`src/rtl/bridge_pkg.sv`:
```
// Shared types and constants for the ASCII command receiver (bridge_rx).
package bridge_pkg;

    // Register bus widths.
    localparam int ADDR_W = 16;
    localparam int DATA_W = 16;

    // ASCII bytes recognised by the command parser.
    localparam logic [7:0] ASCII_R  = 8'h52;  // 'R'
    localparam logic [7:0] ASCII_W  = 8'h57;  // 'W'
    localparam logic [7:0] ASCII_CR = 8'h0D;  // '\r'
    localparam logic [7:0] ASCII_LF = 8'h0A;  // '\n'

    // Parser states.
    typedef enum logic [1:0] {
        IDLE = 2'd0,
        ADDR = 2'd1,
        DATA = 2'd2,
        TERM = 2'd3
    } state_e;

    // True for either command terminator.
    function automatic logic is_term(input logic [7:0] b);
        return (b == ASCII_CR) || (b == ASCII_LF);
    endfunction

endpackage

```
`src/rtl/bridge_rx_hex_decode.sv`:
```
// Combinational ASCII hex digit decoder: 0-9, A-F, a-f -> nibble plus valid flag.
module hex_decode (
    input  logic [7:0] ascii_i,
    output logic [3:0] nibble_o,
    output logic       is_hex_o
);

    // Map the three ASCII digit ranges onto their nibble values.
    always_comb begin
        // NOTE: every output gets a default first, so no path leaves it unassigned and no latch is inferred.
        nibble_o = 4'h0;
        is_hex_o = 1'b0;
        if (ascii_i >= 8'h30 && ascii_i <= 8'h39) begin
            nibble_o = 4'(ascii_i - 8'h30);
            is_hex_o = 1'b1;
        end else if (ascii_i >= 8'h41 && ascii_i <= 8'h46) begin
            nibble_o = 4'(ascii_i - 8'h37);
            is_hex_o = 1'b1;
        end else if (ascii_i >= 8'h61 && ascii_i <= 8'h66) begin
            nibble_o = 4'(ascii_i - 8'h57);
            is_hex_o = 1'b1;
        end
    end

endmodule

```
`src/rtl/bridge_rx.sv`:
```
// ASCII command parser driving the register bus: "Raaaa<term>" reads,
// "Waaaadddd<term>" writes. Each well-formed command issues one bus strobe;
// malformed commands pulse err_o. Optional inter-byte watchdog is built when
// BRIDGE_RX_TIMEOUT_EN is defined.
module bridge_rx
    import bridge_pkg::*;
#(
    parameter int unsigned TIMEOUT_CYCLES = 1_000_000
) (
    input  logic              clk,
    input  logic              rst_n,
    input  logic [7:0]        rx_data_i,
    input  logic              rx_valid_i,
    output logic [ADDR_W-1:0] addr_o,
    output logic [DATA_W-1:0] data_o,
    output logic              rw_o,
    output logic              valid_o,
    output logic              err_o
);

    state_e            state_q, state_d;
    logic [1:0]        nib_cnt_q, nib_cnt_d;
    logic [ADDR_W-1:0] addr_sr_q, addr_sr_d;
    logic [DATA_W-1:0] data_sr_q, data_sr_d;
    logic              rw_sr_q, rw_sr_d;
    logic [ADDR_W-1:0] addr_q;
    logic [DATA_W-1:0] data_q;
    logic              rw_q, valid_q, err_q;
    logic              issue, bad_byte, timeout_hit;
    logic [3:0]        nibble;
    logic              is_hex;

    hex_decode u_hex_decode (
        .ascii_i  (rx_data_i),
        .nibble_o (nibble),
        .is_hex_o (is_hex)
    );

`ifdef BRIDGE_RX_TIMEOUT_EN
    localparam int unsigned TMO_W = $clog2(TIMEOUT_CYCLES + 1);
    logic [TMO_W-1:0] tmo_q, tmo_d;

    // A received byte wins over an expiring watchdog in the same cycle.
    assign timeout_hit = (state_q != IDLE) && !rx_valid_i && (tmo_q == TMO_W'(TIMEOUT_CYCLES));

    // Idle-cycle count since the last byte of a command in progress.
    always_comb begin
        tmo_d = tmo_q + 1'b1;
        if (rx_valid_i || state_q == IDLE || timeout_hit) tmo_d = '0;
    end

    // Watchdog counter register.
    always_ff @(posedge clk or negedge rst_n) begin
        if (!rst_n) tmo_q <= '0;
        else        tmo_q <= tmo_d;
    end
`else
    assign timeout_hit = 1'b0;
    // Without the watchdog the timeout value has no effect; this keeps it referenced.
    if (TIMEOUT_CYCLES == 0) begin : g_timeout_unused
    end
`endif

    // Next-state, shift-register and strobe decode for one received byte.
    always_comb begin
        state_d   = state_q;
        nib_cnt_d = nib_cnt_q;
        addr_sr_d = addr_sr_q;
        data_sr_d = data_sr_q;
        rw_sr_d   = rw_sr_q;
        issue     = 1'b0;
        bad_byte  = 1'b0;
        if (rx_valid_i) begin
            unique case (state_q)
                IDLE: begin
                    if (rx_data_i == ASCII_R || rx_data_i == ASCII_W) begin
                        state_d   = ADDR;
                        rw_sr_d   = (rx_data_i == ASCII_W);
                        data_sr_d = '0;
                    end else if (!is_term(rx_data_i)) begin
                        bad_byte = 1'b1;  // stray CR/LF are silently dropped
                    end
                end
                ADDR: begin
                    if (is_hex) begin
                        addr_sr_d = {addr_sr_q[ADDR_W-5:0], nibble};
                        nib_cnt_d = nib_cnt_q + 1'b1;
                        if (nib_cnt_q == 2'd3) state_d = rw_sr_q ? DATA : TERM;
                    end else begin
                        bad_byte = 1'b1;
                        state_d  = IDLE;
                    end
                end
                DATA: begin
                    if (is_hex) begin
                        data_sr_d = {data_sr_q[DATA_W-5:0], nibble};
                        nib_cnt_d = nib_cnt_q + 1'b1;
                        if (nib_cnt_q == 2'd3) state_d = TERM;
                    end else begin
                        bad_byte = 1'b1;
                        state_d  = IDLE;
                    end
                end
                TERM: begin
                    if (is_term(rx_data_i)) issue = 1'b1;
                    else                    bad_byte = 1'b1;
                    state_d = IDLE;
                end
                default: state_d = IDLE;
            endcase
        end else if (timeout_hit) begin
            bad_byte = 1'b1;
            state_d  = IDLE;
        end
        // The nibble counter restarts on entry to any state.
        if (state_d != state_q) nib_cnt_d = '0;
    end

    // Parser state and shift registers.
    always_ff @(posedge clk or negedge rst_n) begin
        // NOTE: sequential state uses non-blocking assignments so every register samples pre-edge values.
        if (!rst_n) begin
            state_q   <= IDLE;
            nib_cnt_q <= '0;
            addr_sr_q <= '0;
            data_sr_q <= '0;
            rw_sr_q   <= 1'b0;
        end else begin
            state_q   <= state_d;
            nib_cnt_q <= nib_cnt_d;
            addr_sr_q <= addr_sr_d;
            data_sr_q <= data_sr_d;
            rw_sr_q   <= rw_sr_d;
        end
    end

    // Bus outputs: fields hold between transactions, strobes last one cycle.
    always_ff @(posedge clk or negedge rst_n) begin
        if (!rst_n) begin
            addr_q  <= '0;
            data_q  <= '0;
            rw_q    <= 1'b0;
            valid_q <= 1'b0;
            err_q   <= 1'b0;
        end else begin
            valid_q <= issue;
            err_q   <= bad_byte;
            if (issue) begin
                addr_q <= addr_sr_q;
                data_q <= rw_sr_q ? data_sr_q : '0;
                rw_q   <= rw_sr_q;
            end
        end
    end

    assign addr_o  = addr_q;
    assign data_o  = data_q;
    assign rw_o    = rw_q;
    assign valid_o = valid_q;
    assign err_o   = err_q;

endmodule

```
`config.mk`:
```
export PLATFORM = ihp-sg13g2
export DESIGN_NAME = bridge_rx
export DESIGN_NICKNAME = d
export VERILOG_FILES = /design/src/rtl/bridge_pkg.sv /design/src/rtl/bridge_rx_hex_decode.sv /design/src/rtl/bridge_rx.sv
export SDC_FILE = /design/constraint.sdc
export NUM_CORES = 1
export LEC_CHECK = 0
export BUFFER_PORTS_ARGS = -buffer_cell sg13g2_buf_2
export CORE_UTILIZATION = 61
export CTS_CLUSTER_DIAMETER = 150
export CTS_CLUSTER_SIZE = 8
export DETAILED_ROUTE_END_ITERATION = 12
export GPL_TIMING_DRIVEN = 0
export PLACE_DENSITY = 0.86
export SLEW_MARGIN = 20
export SYNTH_ARGS = -nofsm -noshare
export SYNTH_HDL_FRONTEND = slang
export SYNTH_SLANG_ARGS = --single-unit
```
`constraint.sdc`:
```
create_clock -name clk -period 2 [get_ports clk]
set_input_delay 0.3 -clock clk [delete_from_list [all_inputs] [get_ports clk]]
set_output_delay 0.3 -clock clk [all_outputs]
set_load 0.03 [all_outputs]
```
# Word level (Yosys, flattened, before mapping)

Cells that the tools add are included.

Muxes and demuxes: 30
Add/sub/neg operators: 4
Reductions and logical operators: 15
Magnitude comparators: 6
Equality and inequality tests: 11

Operator list:

| operator            | number |
|---|---|
| $mux 16             | 3 |
| $pmux 16 s2         | 1 |
| $mux 2              | 10 |
| $eq 8x4->1 const B  | 2 |
| $eq 8x7->1 const B  | 2 |
| $ge 8x7->1 const B  | 2 |
| $le 8x7->1 const B  | 2 |
| $mux 4              | 3 |
| $mux 1              | 11 |
| $reduce_and 3->1    | 3 |
| $ge 8x6->1 const B  | 1 |
| $le 8x6->1 const B  | 1 |
| $pmux 2 s4          | 1 |
| $reduce_bool 2->1   | 4 |
| $sub 4x3->4 const B | 2 |
| $eq 2x2->1 const B  | 3 |
| $ne 2x2->1 const B  | 2 |
| $reduce_and 4->1    | 1 |
| $sub 4x1->4 const B | 1 |
| $logic_and 1x1->1   | 3 |
| $pmux 1 s3          | 1 |
| $add 2x1->2 const B | 1 |
| $eq 2x1->1 const B  | 1 |
| $logic_not 2->1     | 1 |
| other kinds (3)     | 4 |

Input port bits: 11
Output and inout port bits: 35
Bits in registers: 72
Word-level logic and storage cells: 76

# Depth between registers and ports, before layout

Gate-level depths: netlist (run 1).

Depth in word-level cells: 11
Depth in mapped cells: 9
Depth with buffers taken out: 5

# Modules after synthesis

Synthesis (run 1) repeated with hierarchy kept, for this count alone.

Cells, all modules: 297
Area total of the unflattened synthesis: 5851.3 µm²

Modules (own cells, without submodules):

| module     | instances | cells each | sequential area each (µm²) | area an instance (µm²) |
|---|---|---|---|---|
| bridge_rx  | 1         | 270        | 3527.2                     | 5581.0 |
| hex_decode | 1         | 27         | 0.0                        | 270.3 |

# Worst setup path after synthesis (run 1)

Ideal clock, no wire load.

Kind: input port to flip-flop
From: input rx_data_i[1]
To: register addr_sr_q[4]
Buffers on the path: 3
Library setup time: 0.122 ns
Required time: 1.878 ns
Slack: 0.743 ns
Arrival time: 1.136 ns
Stages: 7
Cells stage by stage: buf_8 -> o21ai_1 -> nand4_1 -> a21oi_2 -> buf_8 -> buf_16 -> mux2_1

Cells in the longest elaborated chain, start to end: 6
Elaborated cells on any way between the ends: 13
Classes of those cells: order compare (6); mux (3); reduce/logical (4)

Ends and longest elaborated chain:

| what                                     | line                       | RTL |
|---|---|---|
| start, declared                          | bridge_rx.sv:12            | `input logic [7:0] rx_data_i,` |
| $ge 8x7->1 or $le 8x7->1 (tied branches) | bridge_rx_hex_decode.sv:19 | `end else if (ascii_i >= 8'h61 && ascii_i <= 8'h66) begin` |
| $logic_and 1x1->1                        | bridge_rx_hex_decode.sv:19 |  |
| $mux 1                                   | bridge_rx_hex_decode.sv:19 |  |
| $mux 1                                   | bridge_rx_hex_decode.sv:16 | `end else if (ascii_i >= 8'h41 && ascii_i <= 8'h46) begin` |
| $mux 1 (*)                               | bridge_rx_hex_decode.sv:13 | `if (ascii_i >= 8'h30 && ascii_i <= 8'h39) begin` |
| $reduce_and 3->1 (no source line) (*)    | -                          |  |
| end signal, assigned                     | bridge_rx.sv:131           | `addr_sr_q <= addr_sr_d;` |
| end, declared                            | bridge_rx.sv:23            | `logic [ADDR_W-1:0] addr_sr_q, addr_sr_d;` |

Every way passes the cells marked *; elsewhere a longest branch is shown, timed or not.
A chain may end at the register's enable or synchronous reset.

# Final worst setup path (run 1)

From: input rx_data_i[0]
To: register addr_sr_q[6]

The elaborated chain is that of the path after synthesis.

==> flow_metrics.env, run 1 <==
export IMPL_wl_per_cell_um=27.6
export IMPL_drv_fanout=1
export IMPL_drc_errors=0
export IMPL_maxSlewHeadroom_pct=84.1
export IMPL_num_antenna_cells=0
export IMPL_holdBufCountCts=0
export IMPL_tap_cells=0
export IMPL_p_per_area_nw_per_um2=427
export IMPL_htreeDepth=4
export IMPL_synth_area_um2=6060
export IMPL_final_max_slew_viol_count=0
export IMPL_min_period_ns=1.77
export IMPL_setup_ws_ns=0.234
export IMPL_synth_nets=322
export IMPL_holdWs_ns=0.221
export IMPL_synth_top_area_share_pct=58.2
export IMPL_timing_setup_tns_ns=0
export IMPL_cts_resized=0
export IMPL_synthDistinctLibCells=33
export IMPL_start_kind="input port"
export IMPL_std_cell_rows=25
export IMPL_synthCells=311
export IMPL_cts_sinks=72
export IMPL_syn_area_per_cell_um2=19.5
export IMPL_cap_violations=0
export IMPL_numCtsBuffers=17
export IMPL_yosysWarnings=1
export IMPL_synth_seq_cells=72
export IMPL_outcome="finished, violations left"
export IMPL_vias_per_cell=6.37
export IMPL_endpoint_kind="flop"
export IMPL_antenna_found_initial=0
export IMPL_cp_max_fo=8
export IMPL_layout_drive_gt1_share_pct=20.0
export IMPL_irDropWorstVdd_v=0.00210
export IMPL_path_class="input port to flop"
export IMPL_violations="fanout limit"
export IMPL_path_clk_slew_ns=0.03
export IMPL_cts_setup_buffers=0
export IMPL_synth_area_leaders="dfrbpq_1, mux2_1, o21ai_1"
export IMPL_areaGrowthSynthToFinish_pct=17.2
export IMPL_dr_pass1_iters=4
export IMPL_final_setup_viol_count=0
export IMPL_grt_pass1_wl_um=17800
export IMPL_fmax_mhz=566
export IMPL_yosys_area_top_type="dfrbpq_1"
export IMPL_ios=46
export IMPL_hold_viol=0
export IMPL_cts_tree="built"
export IMPL_layout_nets=414
export IMPL_p_leak_nw=199
export IMPL_dpl_hpwl_um=8300
export IMPL_root_buffer="buf_4"
export IMPL_fp_dieArea_um2=18100
export IMPL_io_buffers=43
export IMPL_min_period_over_period_pct=88.3
export IMPL_cp_required_ns=2.21
export IMPL_rsz0062_at_grt="no"
export IMPL_crit_arrival_ns=1.97
export IMPL_gr_usage_all_layers_pct=8.94
export IMPL_dr_first_iter_drc_count=219
export IMPL_overflow=0
export IMPL_drt_total_wl_um=11300
export IMPL_vias=2606
export IMPL_clk_latency_ns=0.32
export IMPL_place_ws_ns=-0.0831
export IMPL_core_um2=9390
export IMPL_die_h_um=135
export IMPL_synth_most_common_cell="dfrbpq_1"
export IMPL_skew_ns=0.00449
export IMPL_grt_max_degree=17
export IMPL_ys_top_cells_by_count="dfrbpq_1, nand2_1, o21ai_1"
export IMPL_start_util_pct=64.5
export IMPL_first_global_vias=2633
export IMPL_cts_path_max_buffers=2
export IMPL_die_x_um=135
export IMPL_antenna_left=0
export IMPL_gp_congestion=0.483
export IMPL_worst_pin_slew_ns=0.399
export IMPL_synth_top_flop_cell="dfrbpq_1"
export IMPL_min_path_type="input port to flop"
export IMPL_yosysSeqAreaShare_pct=58.2
-- flip-flops by register name (all words and copies together) (netlist names) --
signal / flops
addr_sr_q: 16
rw_o: 1
valid_o: 1
state_q: 2
nib_cnt_q: 2
rw_sr_q: 1
err_o: 1
data_o: 16
data_sr_q: 16
addr_o: 16
-- cells by family after synthesis --
family | share of synthesized area (%)
compound gates | 8.53
flops | 58.2
xor+xnor | 0.958
simple gates | 16.1
buf+inv | 6.77
mux | 9.40
-- layout by cell type, fill, tap and decap left out --
master / instances
mux2_1: 27
nor2_1: 10
buf_1: 36
or4_1: 1
nand2b_2: 1
o21ai_1: 38
or3_1: 2
xor2_1: 2
a22oi_1: 5
nor3_1: 3
dfrbpq_1: 72
a21oi_1: 7
xnor2_1: 2
nand3_1: 18
or2_1: 3
a21o_1: 2
nor4_1: 6
and4_1: 1
buf_4: 8
buf_8: 18
buf_16: 2
nand3b_1: 2
nand2_1: 45
buf_2: 48
mux2_2: 4
and3_1: 2
inv_1: 23
and2_1: 6
nand4_1: 2
a221oi_1: 1
a21oi_2: 1
nor2b_1: 5
nand2b_1: 6
-- area by class of cell --
class | instances | area, µm²
timing repair buffer | 73 | 608
sequential | 72 | 3530
inverter | 15 | 81.6
clock buffer | 17 | 392
buffer | 22 | 328
clock inverter | 8 | 43.5
multi-input combinational | 202 | 2120
fill | 350 | 2290
-- worst max-delay path, cell delays in order --
cell and delay, ns:
buf_2 0.06, buf_4 0.09, buf_1 0.14, nor3_1 0.10, or4_1 0.26, a21oi_2 0.10, buf_8 0.10, buf_1 0.25
buf_16 0.15, buf_1 0.21, mux2_1 0.22
-- per-layer routing --
layer,part of all wire (%),wire [µm],GRT usage (%)
Metal2,52,5840,23.3
Metal3,42,4700,13.2
Metal4,6.5,734,0.466
Metal5,0.19,22,0
-- where the power goes --
group	switching, mW	internal [mW]	total [mW]
sequential	0.00440	1.96	1.96
combinational	0.0502	0.0288	0.0790
clock	0.375	0.613	0.988
-- final timing paths --
check | start | endpoint | slack (ns) | depth (start not counted)
worst max-delay path | rx_data_i[0] | addr_sr_q[6] | 0.23 | 11
min in group asynchronous | rst_n | rw_sr_q | 0.32 | 2
worst max register to register | state_q[0] | addr_sr_q[6] | 0.34 | 9
worst min-delay path | rx_valid_i | state_q[0] | 0.22 | 3
worst min register to register | data_o[5] | data_o[5] | 0.29 | 2
max in group asynchronous | rst_n | data_sr_q[10] | 1.12 | 4
-- through the flow --
stage	area, µm²	power, mW	util [%]	cells
global placement	6450	2.05	68.7	354
global route	7100	3.11	75.7	409
floorplan	6060	2.02	-	311
detailed placement	6670	2.06	71.0	384
CTS	7100	3.04	75.7	409
finish	7100	3.03	75.7	409
(Power assumes the default switching activity.)
==> inputs of run 2 (changes only) <==
- CORE_UTILIZATION: 61 -> 57
- PLACE_DENSITY: 0.86 -> 0.81
- clock period: 2 -> 1.65 ns (I/O delays scaled with it)
==> run 2 against run 1 <==
  * The flow still finishes with violations (fanout limit)
  * Non-clock buffer count unchanged
  * Setup slack got worse by 0.093 ns
  * Routed wire length fell by 6.1%
  * Global-route usage down 0.84 points
  * Count of clock-buffer cells in the layout did not move
  * Sequential power up 21%
  * Worst hold slack worse by 0.052 ns
  * Sequential share of layout area fell by 0.13 points
  * Via count is 3.9% lower
  * Combinational power is 20% higher
  * Largest cell class unchanged
  * Largest power group unchanged
==> flow_metrics.env, run 2 (synthesis gave the netlist of run 1 again) <==
export IMPL_dr_first_iter_drc_count=141
export IMPL_cp_max_fo=8
export IMPL_htreeDepth=4
export IMPL_numCtsBuffers=17
export IMPL_layout_drive_gt1_share_pct=21.0
export IMPL_wl_metal4_um=340
export IMPL_place_ws_ns=-0.438
export IMPL_holdBufCountCts=0
export IMPL_dr_pass1_iters=4
export IMPL_dpl_cell_count=384
export IMPL_hold_viol=0
export IMPL_drt_metal2_wl_um=5710
export IMPL_drt_total_wl_um=10600
export IMPL_antenna_found_initial=0
export IMPL_final_max_slew_viol_count=0
export IMPL_setup_ws_ns=0.141
export IMPL_start_util_pct=60.0
export IMPL_postLayoutCoreUtil_pct=70.5
export IMPL_timing_setup_tns_ns=0
export IMPL_gp_congestion=0.502
export IMPL_std_cell_rows=26
export IMPL_root_buffer="buf_4"
export IMPL_cap_violations=0
export IMPL_outcome="finished, violations left"
export IMPL_endpoint_kind="flop"
export IMPL_stdcell_count=409
export IMPL_die_x_um=138
export IMPL_rsz0062_at_grt="no"
export IMPL_areaGrowthSynthToFinish_pct=17.5
export IMPL_io_buffers=43
export IMPL_cts_setup_buffers=0
export IMPL_dpl_hpwl_um=8210
export IMPL_p_per_area_nw_per_um2=517
export IMPL_stdcell_area_um2=7120
export IMPL_gr_usage_all_layers_pct=8.10
export IMPL_first_global_vias=2626
export IMPL_cts_sinks=72
export IMPL_holdWs_ns=0.169
export IMPL_p_leak_nw=239
export IMPL_cts_path_max_buffers=2
export IMPL_fmax_mhz=663
export IMPL_final_setup_viol_count=0
export IMPL_grt_max_degree=17
export IMPL_maxSlewHeadroom_pct=85.9
export IMPL_irDropWorstVdd_v=0.00830
export IMPL_min_period_ns=1.51
export IMPL_fp_dieArea_um2=19100
export IMPL_crit_arrival_ns=1.72
export IMPL_antenna_left=0
export IMPL_wl_per_cell_um=25.9
export IMPL_cp_required_ns=1.87
export IMPL_min_path_type="input port to flop"
export IMPL_most_common_layout_cells="dfrbpq_1, buf_2, nand2_1, o21ai_1, buf_1"
export IMPL_vias=2505
export IMPL_cts_tree="built"
export IMPL_worst_pin_slew_ns=0.354
export IMPL_wl_metal3_um=4560
export IMPL_ios=46
export IMPL_num_antenna_cells=0
export IMPL_drc_errors=0
export IMPL_violations="fanout limit"
export IMPL_fin_total_pwr_mw=3.68
export IMPL_drv_fanout=1
export IMPL_layout_nets=414
export IMPL_layout_commonest_cell="dfrbpq_1"
export IMPL_start_kind="flop"
export IMPL_skew_ns=0.00302
export IMPL_core_um2=10100
export IMPL_die_h_um=138
export IMPL_tap_cells=0
export IMPL_layout_filler_cells=435
export IMPL_clk_latency_ns=0.33
export IMPL_path_clk_slew_ns=0.03
export IMPL_grt_pass1_wl_um=17400
export IMPL_path_class="flop to flop"
export IMPL_post_dp_cell_area_um2=6670
export IMPL_overflow=0
export IMPL_min_period_over_period_pct=91.5
export IMPL_vias_per_cell=6.12
==> run 2: changes by cell type in the layout (fill, tap and decap cells not counted) <==
cell	delta
buf_1	-4
buf_2	+2
buf_4	+2
==> run 2: worst max-delay path: stages, from the launching register on <==
cell and delay [ns]:
dfrbpq_1 0.18, buf_1 0.11, buf_4 0.13, nor2b_1 0.12
nand2_1 0.10, a21oi_2 0.09, buf_8 0.10, buf_4 0.13
buf_16 0.09, buf_2 0.14, mux2_1 0.18
==> run 2: final timing paths <==
check / from / to / slack [ns] / cells after the start
min in group asynchronous: rst_n / data_sr_q[7] / 0.26 / 2
setup reg to reg: state_q[0] / addr_sr_q[15] / 0.14 / 10
hold reg to reg: data_o[12] / data_o[12] / 0.28 / 2
setup / recovery: state_q[0] / addr_sr_q[15] / 0.14 / 10
hold / removal: rx_valid_i / state_q[0] / 0.17 / 3
max in group asynchronous: rst_n / addr_o[14] / 0.83 / 4
==> run 2: what timing repair did <==
action	4_1_cts	5_1_grt
endpoints found under the hold margin	0	0
gates resized for setup	2	4
endpoints found under the setup margin	7	15
pin swaps	0	0
==> run 2: per-layer routing <==
metal | up-vias | global-route usage [%] | share of wire, %
Metal1 | 1310 | - | -
Metal2 | 1135 | 21.6 | 54
Metal3 | 60 | 12.0 | 43
Metal4 | 0 | 0 | 3.2
Metal5 | - | 0 | 0
==> run 2: layout make-up <==
type                            instances  area (µm²)  share of cell area (%)
Sequential cell                        72        3530                    49.5
Multi-Input combinational cell        202        2120                    29.8
Timing Repair Buffer                   73         626                    8.79
Clock buffer                           17         392                    5.50
Buffer                                 22         328                    4.61
Inverter                               15        81.6                    1.15
Clock inverter                          8        43.5                   0.611
==> run 2: power by group <==
| group | switching [mW] | internal [mW] |
|---|---|---|
| logic | 0.0600 | 0.0350 |
| registers | 0.00535 | 2.37 |
| clock network | 0.463 | 0.744 |
==> inputs of run 3 (changes only) <==
- CELL_PAD_IN_SITES_DETAIL_PLACEMENT: not set -> 0
- CELL_PAD_IN_SITES_GLOBAL_PLACEMENT: not set -> 1
- CORE_UTILIZATION: 57 -> 42
- PLACE_DENSITY: 0.81 -> not set
- PLACE_DENSITY_LB_ADDON: not set -> 0.1
- clock period: 1.65 -> 1.3 ns (I/O delays scaled with it)
==> run 3 against run 2 <==
  * The flow still finishes with violations (fanout limit)
  * Die area grew 26%
  * Count of clock-buffer cells in the layout is the same
  * Via count shrank 1.8%
  * Highest routed layer unchanged
  * Core utilization shrank 19 points
  * Register-to-register slack lost 0.06 ns
  * Largest cell class unchanged
  * Cell count grew 0.98%
  * Combinational power grew 29%
  * Routed wire length grew 4.0%
  * Clock power grew 28%
==> flow_metrics.env, run 3 (synthesis gave the netlist of run 1 again) <==
export IMPL_outcome="finished, violations left"
export IMPL_violations="fanout limit"
export IMPL_cp_required_ns=1.50
export IMPL_grt_pass1_wl_um=17800
export IMPL_rsz0062_at_grt="yes"
export IMPL_final_max_slew_viol_count=0
export IMPL_p_leak_nw=468
export IMPL_overflow=0
export IMPL_hold_depth=3
export IMPL_stdcell_count=413
export IMPL_die_x_um=155
export IMPL_crit_cells=8
export IMPL_most_common_layout_cells="dfrbpq_1, buf_2, nand2_1, o21ai_1, buf_1"
export IMPL_numCtsBuffers=17
export IMPL_fp_dieArea_um2=24100
export IMPL_core_um2=14000
export IMPL_layout_drive_gt1_share_pct=24.0
export IMPL_cts_tree="built"
export IMPL_fmax_mhz=817
export IMPL_final_setup_viol_count=0
export IMPL_seq_area_um2=3530
export IMPL_htreeDepth=4
export IMPL_std_cell_rows=31
export IMPL_path_clk_slew_ns=0.03
export IMPL_holdBufCountCts=0
export IMPL_irDropWorstVdd_v=0.00659
export IMPL_slowest_delay_ns=0.22
export IMPL_cap_violations=0
export IMPL_cts_sinks=72
export IMPL_wl_metal3_um=5490
export IMPL_crit_chain="and2_2 -> nand2_2 -> or3_1 -> buf_4 -> buf_4 -> buf_4 -> buf_4 -> o21ai_1"
export IMPL_ios=46
export IMPL_worst_pin_slew_ns=0.347
export IMPL_layout_commonest_cell="dfrbpq_1"
export IMPL_drt_total_wl_um=11000
export IMPL_die_h_um=155
export IMPL_worstHoldStart="rx_valid_i"
export IMPL_vias_per_cell=5.96
export IMPL_root_buffer="buf_4"
export IMPL_grt_max_degree=17
export IMPL_min_path_type="input port to flop"
export IMPL_wl_per_cell_um=26.7
export IMPL_drv_fanout=1
export IMPL_start_util_pct=43.3
export IMPL_clk_latency_ns=0.33
export IMPL_antenna_left=0
export IMPL_tap_cells=0
export IMPL_rr_worst_depth=8
export IMPL_endpoint_kind="flop"
export IMPL_areaGrowthSynthToFinish_pct=19.3
export IMPL_dr_pass1_iters=4
export IMPL_start_kind="flop"
export IMPL_min_period_ns=1.22
export IMPL_first_global_vias=2740
export IMPL_crit_arrival_ns=1.43
export IMPL_setup_ws_ns=0.0766
export IMPL_dpl_hpwl_um=8420
export IMPL_num_antenna_cells=0
export IMPL_gr_usage_all_layers_pct=6.61
export IMPL_min_period_over_period_pct=94.1
export IMPL_wl_metal4_um=59
export IMPL_p_per_area_nw_per_um2=649
export IMPL_path_class="flop to flop"
export IMPL_antenna_found_initial=0
export IMPL_cts_path_max_buffers=2
export IMPL_multi_input_area_um2=2140
export IMPL_layout_nets=418
export IMPL_timing_rr_start="state_q[1]"
export IMPL_skew_ns=0.00842
export IMPL_dpl_cell_count=384
export IMPL_crit_path_frequent_cell="buf_4"
export IMPL_io_buffers=43
export IMPL_gp_congestion=0.501
export IMPL_cp_max_fo=8
export IMPL_hold_viol=0
export IMPL_critPathTopFamily="buffers and inverters"
export IMPL_dr_first_iter_drc_count=108
export IMPL_layout_filler_cells=793
export IMPL_place_ws_ns=-0.719
export IMPL_drt_metal2_wl_um=5480
export IMPL_cpMaxStageDelayCell="dfrbpq_2"
export IMPL_drc_errors=0
export IMPL_maxSlewHeadroom_pct=86.2
export IMPL_vias=2460
export IMPL_cp_num_buf_inv=4
export IMPL_worstSetupStartpoint="state_q[1]"
-- run 3: what timing repair did --
action                                  CTS  global route
setup buffers                             0             6
gates resized for setup                  15             8
pin swaps                                 1             4
endpoints found under the setup margin   52            32
-- run 3: power breakdown --
| group | switching (mW) | internal (mW) |
|---|---|---|
| Clock | 0.602 | 0.945 |
| Combinational | 0.0774 | 0.0459 |
| Sequential | 0.00667 | 3.01 |
-- run 3: area by class of cell --
class | count | share of cell area (%)
inverter | 15 | 1.13
clock inverter | 8 | 0.603
timing repair buffer | 79 | 9.99
sequential | 72 | 48.9
buffer | 20 | 4.34
multi-input combinational | 202 | 29.7
clock buffer | 17 | 5.42
-- run 3: routing by layer --
| layer | vias to the layer above | track usage [%] | part of all wire, % |
|---|---|---|---|
| Metal2 | 1127 | 15.0 | 50 |
| Metal5 | - | 0 | 0 |
| Metal4 | 0 | 0 | 0.53 |
| Metal3 | 12 | 11.8 | 50 |
| Metal1 | 1321 | - | - |
-- run 3: final timing paths --
| path | endpoint | slack (ns) |
|---|---|---|
| min in group asynchronous | data_sr_q[8] | 0.26 |
| min reg2reg | data_o[12] | 0.29 |
| min | state_q[0] | 0.12 |
| max in group asynchronous | addr_o[5] | 0.45 |
| max | data_o[13] | 0.08 |
| max reg2reg | data_o[13] | 0.08 |
-- run 3: per-stage QoR --
stage                     TNS, ns  util, %  cell area (µm²)  power (mW)  hold WS, ns
after global routing      -0.0107     51.6             7230        4.84        0.133
after global placement      -4.33     46.1             6450        3.16        0.273
final                           0     51.6             7230        4.69        0.123
after detailed placement   -25.35     47.6             6670        3.17        0.278
after floorplan                 0        -             6060        3.11        0.267
after CTS                       0     51.1             7150        4.72        0.111
-- run 3: worst register-to-register path, delay by kind of cell (launching register included) --
family          cells  stage delay, ns
simple gates        3            0.37
buf+inv             4            0.42
flops               1            0.22
compound gates      1            0.10
